### src/rtl/sram_arbiter.sv
// Two-port arbiter for a single-ported async SRAM with a registered
// SETUP/STROBE/HOLD access sequence and alternating tie-break.
//
// Ports:
//   clk, rst             clock, synchronous active-high reset
//   req_x, we_x          request and write-enable from requester A / B
//   addr_x, wdata_x      request address and write data (8 bits)
//   ack_x, rdata_x       one-cycle completion pulse and held read data
//   busy                 high whenever an access is in flight
//   sram_cs, sram_wr     chip select and write strobe (active-high)
//   sram_rd              read strobe (active-low)
//   sram_addr, sram_din  address and write data to the SRAM
//   sram_dout            read data from the SRAM
module sram_arbiter #(
  parameter int STROBE_CYC = 1
) (
  input  logic       clk,
  input  logic       rst,
  input  logic       req_a,
  input  logic       req_b,
  input  logic       we_a,
  input  logic       we_b,
  input  logic [7:0] addr_a,
  input  logic [7:0] addr_b,
  input  logic [7:0] wdata_a,
  input  logic [7:0] wdata_b,
  output logic       ack_a,
  output logic       ack_b,
  output logic [7:0] rdata_a,
  output logic [7:0] rdata_b,
  output logic       busy,
  output logic       sram_cs,
  output logic       sram_wr,
  output logic       sram_rd,
  output logic [7:0] sram_addr,
  output logic [7:0] sram_din,
  input  logic [7:0] sram_dout
);

  typedef enum logic [1:0] {
    IDLE,
    SETUP,
    STROBE,
    HOLD
  } state_t;

  localparam logic [3:0] LAST = 4'(STROBE_CYC - 1);

  state_t     state;
  state_t     state_n;
  logic [3:0] cnt;
  logic       last_b;
  logic       gnt_b;
  logic       op_we;
  logic       grant;
  logic       win_b;
  logic       strobe_n;
  logic       rd_done;

  // B wins if it is alone, or on a tie when A was the last grant.
  always_comb begin
    state_n = state;
    grant   = 1'b0;
    win_b   = 1'b0;
    unique case (state)
      IDLE: begin
        if (req_a || req_b) begin
          state_n = SETUP;
          grant   = 1'b1;
          win_b   = req_b && (!req_a || !last_b);
        end
      end
      SETUP:  state_n = STROBE;
      STROBE: if (cnt == LAST) state_n = HOLD;
      HOLD:   state_n = IDLE;
      default: state_n = IDLE;
    endcase
  end

  assign strobe_n = (state_n == STROBE);
  assign rd_done  = (state == STROBE) && (cnt == LAST) && !op_we;

  always_ff @(posedge clk) begin
    if (rst) begin
      state <= IDLE;
      cnt   <= '0;
    end else begin
      state <= state_n;
      cnt   <= (state == STROBE) ? cnt + 4'd1 : 4'd0;
    end
  end

  // Request capture at grant; ignored afterwards until the next grant.
  always_ff @(posedge clk) begin
    if (rst) begin
      last_b    <= 1'b1;
      gnt_b     <= 1'b0;
      op_we     <= 1'b0;
      sram_addr <= '0;
      sram_din  <= '0;
    end else if (grant) begin
      last_b    <= win_b;
      gnt_b     <= win_b;
      op_we     <= win_b ? we_b : we_a;
      sram_addr <= win_b ? addr_b : addr_a;
      sram_din  <= win_b ? wdata_b : wdata_a;
    end
  end

  // Outputs are registered from the next state so they line up
  // with the state they describe.
  always_ff @(posedge clk) begin
    if (rst) begin
      busy    <= 1'b0;
      sram_cs <= 1'b0;
      sram_wr <= 1'b0;
      sram_rd <= 1'b1;
      ack_a   <= 1'b0;
      ack_b   <= 1'b0;
    end else begin
      busy    <= (state_n != IDLE);
      sram_cs <= (state_n != IDLE);
      sram_wr <= strobe_n && op_we;
      sram_rd <= !(strobe_n && !op_we);
      ack_a   <= (state_n == HOLD) && !gnt_b;
      ack_b   <= (state_n == HOLD) && gnt_b;
    end
  end

  always_ff @(posedge clk) begin
    if (rst) begin
      rdata_a <= '0;
      rdata_b <= '0;
    end else if (rd_done) begin
      if (gnt_b) rdata_b <= sram_dout;
      else       rdata_a <= sram_dout;
    end
  end

endmodule
### config.mk
export PLATFORM = asap7
export DESIGN_NAME = sram_arbiter
export DESIGN_NICKNAME = d
export VERILOG_FILES = /design/src/rtl/sram_arbiter.sv
export SDC_FILE = /design/constraint.sdc
export NUM_CORES = 1
export LEC_CHECK = 0
export CAP_MARGIN = 20
export CORE_UTILIZATION = 28
export CORNER = WC
export CTS_CLUSTER_DIAMETER = 40
export DETAILED_ROUTE_END_ITERATION = 12
export DONT_BUFFER_PORTS = 1
export GPL_TIMING_DRIVEN = 0
export HOLD_SLACK_MARGIN = 6.0
export PLACE_DENSITY_LB_ADDON = 0.1
export SYNTH_ARGS = -nofsm -noshare
export SYNTH_HDL_FRONTEND = slang
export SYNTH_SLANG_ARGS = --single-unit
### constraint.sdc
# times in ps, capacitances in fF
create_clock -name clk -period 890 [get_ports clk]
set_input_delay 89 -clock clk [delete_from_list [all_inputs] [get_ports clk]]
set_output_delay 89 -clock clk [all_outputs]
set_load 1 [all_outputs]
==> results.cfg <==
[clock_network]
cts-resized-gates = 0
cts.sinks = 46
cts_tree = built
clock-root-buffer = BUFx4
clockBufferDepth = 2
post-cts-setup-buffers = 0
clk_pin_slew_worst_paths_ps = 39
holdBufCountCts = 0
clkLatencyLatePin_ps = 84
cts_buffers = 5
htreeDepth = 2

[sta]
drv_slew = 0
fin_skew_ps = 5.96
setup_violations = 0
hold_viol = 0
fin_setup_tns_ps = 0
rsz0062_at_grt = false
holdWs_ps = 20.4
min_period_ps = 383
slew_headroom = 0.658
worst_pin_slew_ps = 110
timing.fmax_mhz = 2610
period_share = 0.430

[drt]
drt_iter0_drc = 17
route.detailed.drc = 0
wirelength_um = 667
drtPass1Iterations = 3
vias = 1915
ant_nets = 0
wl_per_cell_um = 1.89
via_per_inst = 5.44

[synthesis]
synthTopCellsByArea = DFFHQNx1, OA21x2, INVx1
syn_inst = 266
syn_avg_cell_area_um2 = 0.122
synth_nets = 312
synth_cell_types = 23
yosysSeqAreaShare = 0.413
syn_area_um2 = 32.5
synth_seq_cells = 46
yosysTopAreaCellShare = 0.413
yosys.area.top_type = DFFHQNx1
yosys_warnings = 1

[grt]
grtUsageTotal = 0.0513
grt_pass1_vias = 1976
grt_max_degree = 15
grt_pass1_wl_um = 1040
grt_remaining_overflow = 0

[power_and_ir_drop]
power.switching_mw = 0.0432
pwr-share-seq = 0.420
peakVddDrop_mv = 1.41
internal_power_mw = 0.114
power_mw = 0.157
p_sw_frac = 0.275
p_clk_frac = 0.243
powerDensity_nw_per_um2 = 4370
p_leak_nw = 472
p_comb_frac = 0.337

[worst_hold_path]
hold_path.class = input pin to flop
min_path_cells = 1

[worst_setup_path]
crit_required_ps = 957
crit_fanout = 8
crit_arrival_ps = 450
reg2reg_depth = 5
worstSetupStartpointType = flop
worstSetupEndpointType = flop
crit_type = flop to flop

[flow_run]
max_cap_viol_count = 0

[floorplanning]
core_area_um2 = 113
rows = 39
die_w_um = 12.8
die_h_um = 12.8
dieArea_um2 = 163
ioPinCount = 84
initial_core_util = 0.288

[finish]
syn2layout_area_growth_pct = 10.9
nets = 319
drive_above_1_share = 0.431
final_common_cell = INVx1
final_area_um2 = 36.0
antenna_cells = 0
final_cell_mix = INVx1, DFFHQNx1, OA21x2
fin_cells = 352

[run_status]
status = finished clean

[placement]
gp_congestion = 0.516
placed_cell_area_um2 = 34.7
place_hpwl_um = 497
port_buffers = 0
place_inst = 344
cells in the mapped netlist, drive strengths merged:
master / count
DFFHQN: 46
AND2: 5
OA21: 36
OR3: 4
NAND2: 1
AND3: 5
BUF: 28
NOR2: 18
XOR2: 3
OAI21: 2
AO21: 18
AND5: 2
OR2: 17
INV: 61
OA211: 17
AND4: 1
NAND3: 2
logic make-up after synthesis:
group                  share of synthesized area
buffers and inverters                      0.171
AO/OA/AOI/OAI                              0.230
AND/OR/NAND/NOR                            0.172
flip-flops                                 0.413
XOR/XNOR                                  0.0148
sequential cells by signal, summed over array words and instances, names as in the netlist:
register	flops
rdata_a	8
rdata_b	8
sram_addr	8
sram_din	8
cnt	4
state	2
ack_a	1
ack_b	1
gnt_b	1
last_b	1
op_we	1
sram_cs	1
sram_rd	1
sram_wr	1
critical path, stage by stage, from the launching register on:
cell	delay, ps
DFFHQNx1	108
AND4x2	75
AND5x2	81
OR2x2	39
OA211x2	38
BUFx3	25
cell type report:
type,instances,area [um^2]
clock buffers,8,1.27
multi-input cells,131,13.5
fillers,538,76.6
plain buffers,28,2.87
inverters,61,2.67
flip-flops and latches,46,13.4
well taps,78,2.27
power groups by stage:
stage / Clock [mW] / Sequential [mW] / Combinational [mW]
finish: 0.0382 / 0.0661 / 0.0529
global route: 0.0408 / 0.0666 / 0.0565
CTS: 0.0394 / 0.0662 / 0.0540
detailed placement: 0 / 0.0684 / 0.0538
global placement: 0 / 0.0685 / 0.0536
floorplan: 0 / 0.0680 / 0.0483
final timing paths:
check | from | endpoint | slack (ps)
worst max-delay path | cnt[0]$_SDFF_PP0_ | rdata_a[5]$_SDFFE_PP0P_ | 507
worst min register to register | gnt_b$_SDFFE_PP0P_ | ack_a$_SDFF_PP0_ | 106
worst max register to register | cnt[0]$_SDFF_PP0_ | rdata_a[5]$_SDFFE_PP0P_ | 507
worst min-delay path | rst | last_b$_SDFFE_PP1P_ | 20
through the flow:
stage | utilization | worst slack, ps
finish | 0.320 | 507
global route | 0.320 | 497
detailed placement | 0.309 | 505
CTS | 0.320 | 504
global placement | 0.309 | 506
floorplan | - | 532
metal layers:
metal / track usage / vias to the layer above / routed length (um)
M7: 0 / - / 0
M1: - / 831 / -
M5: 0.0218 / 0 / 40
M4: 0.0338 / 39 / 81
M2: 0.107 / 934 / 276
M6: 0 / 0 / 0
M3: 0.0923 / 111 / 270
No activity file was read; power rests on OpenSTA's default activity.
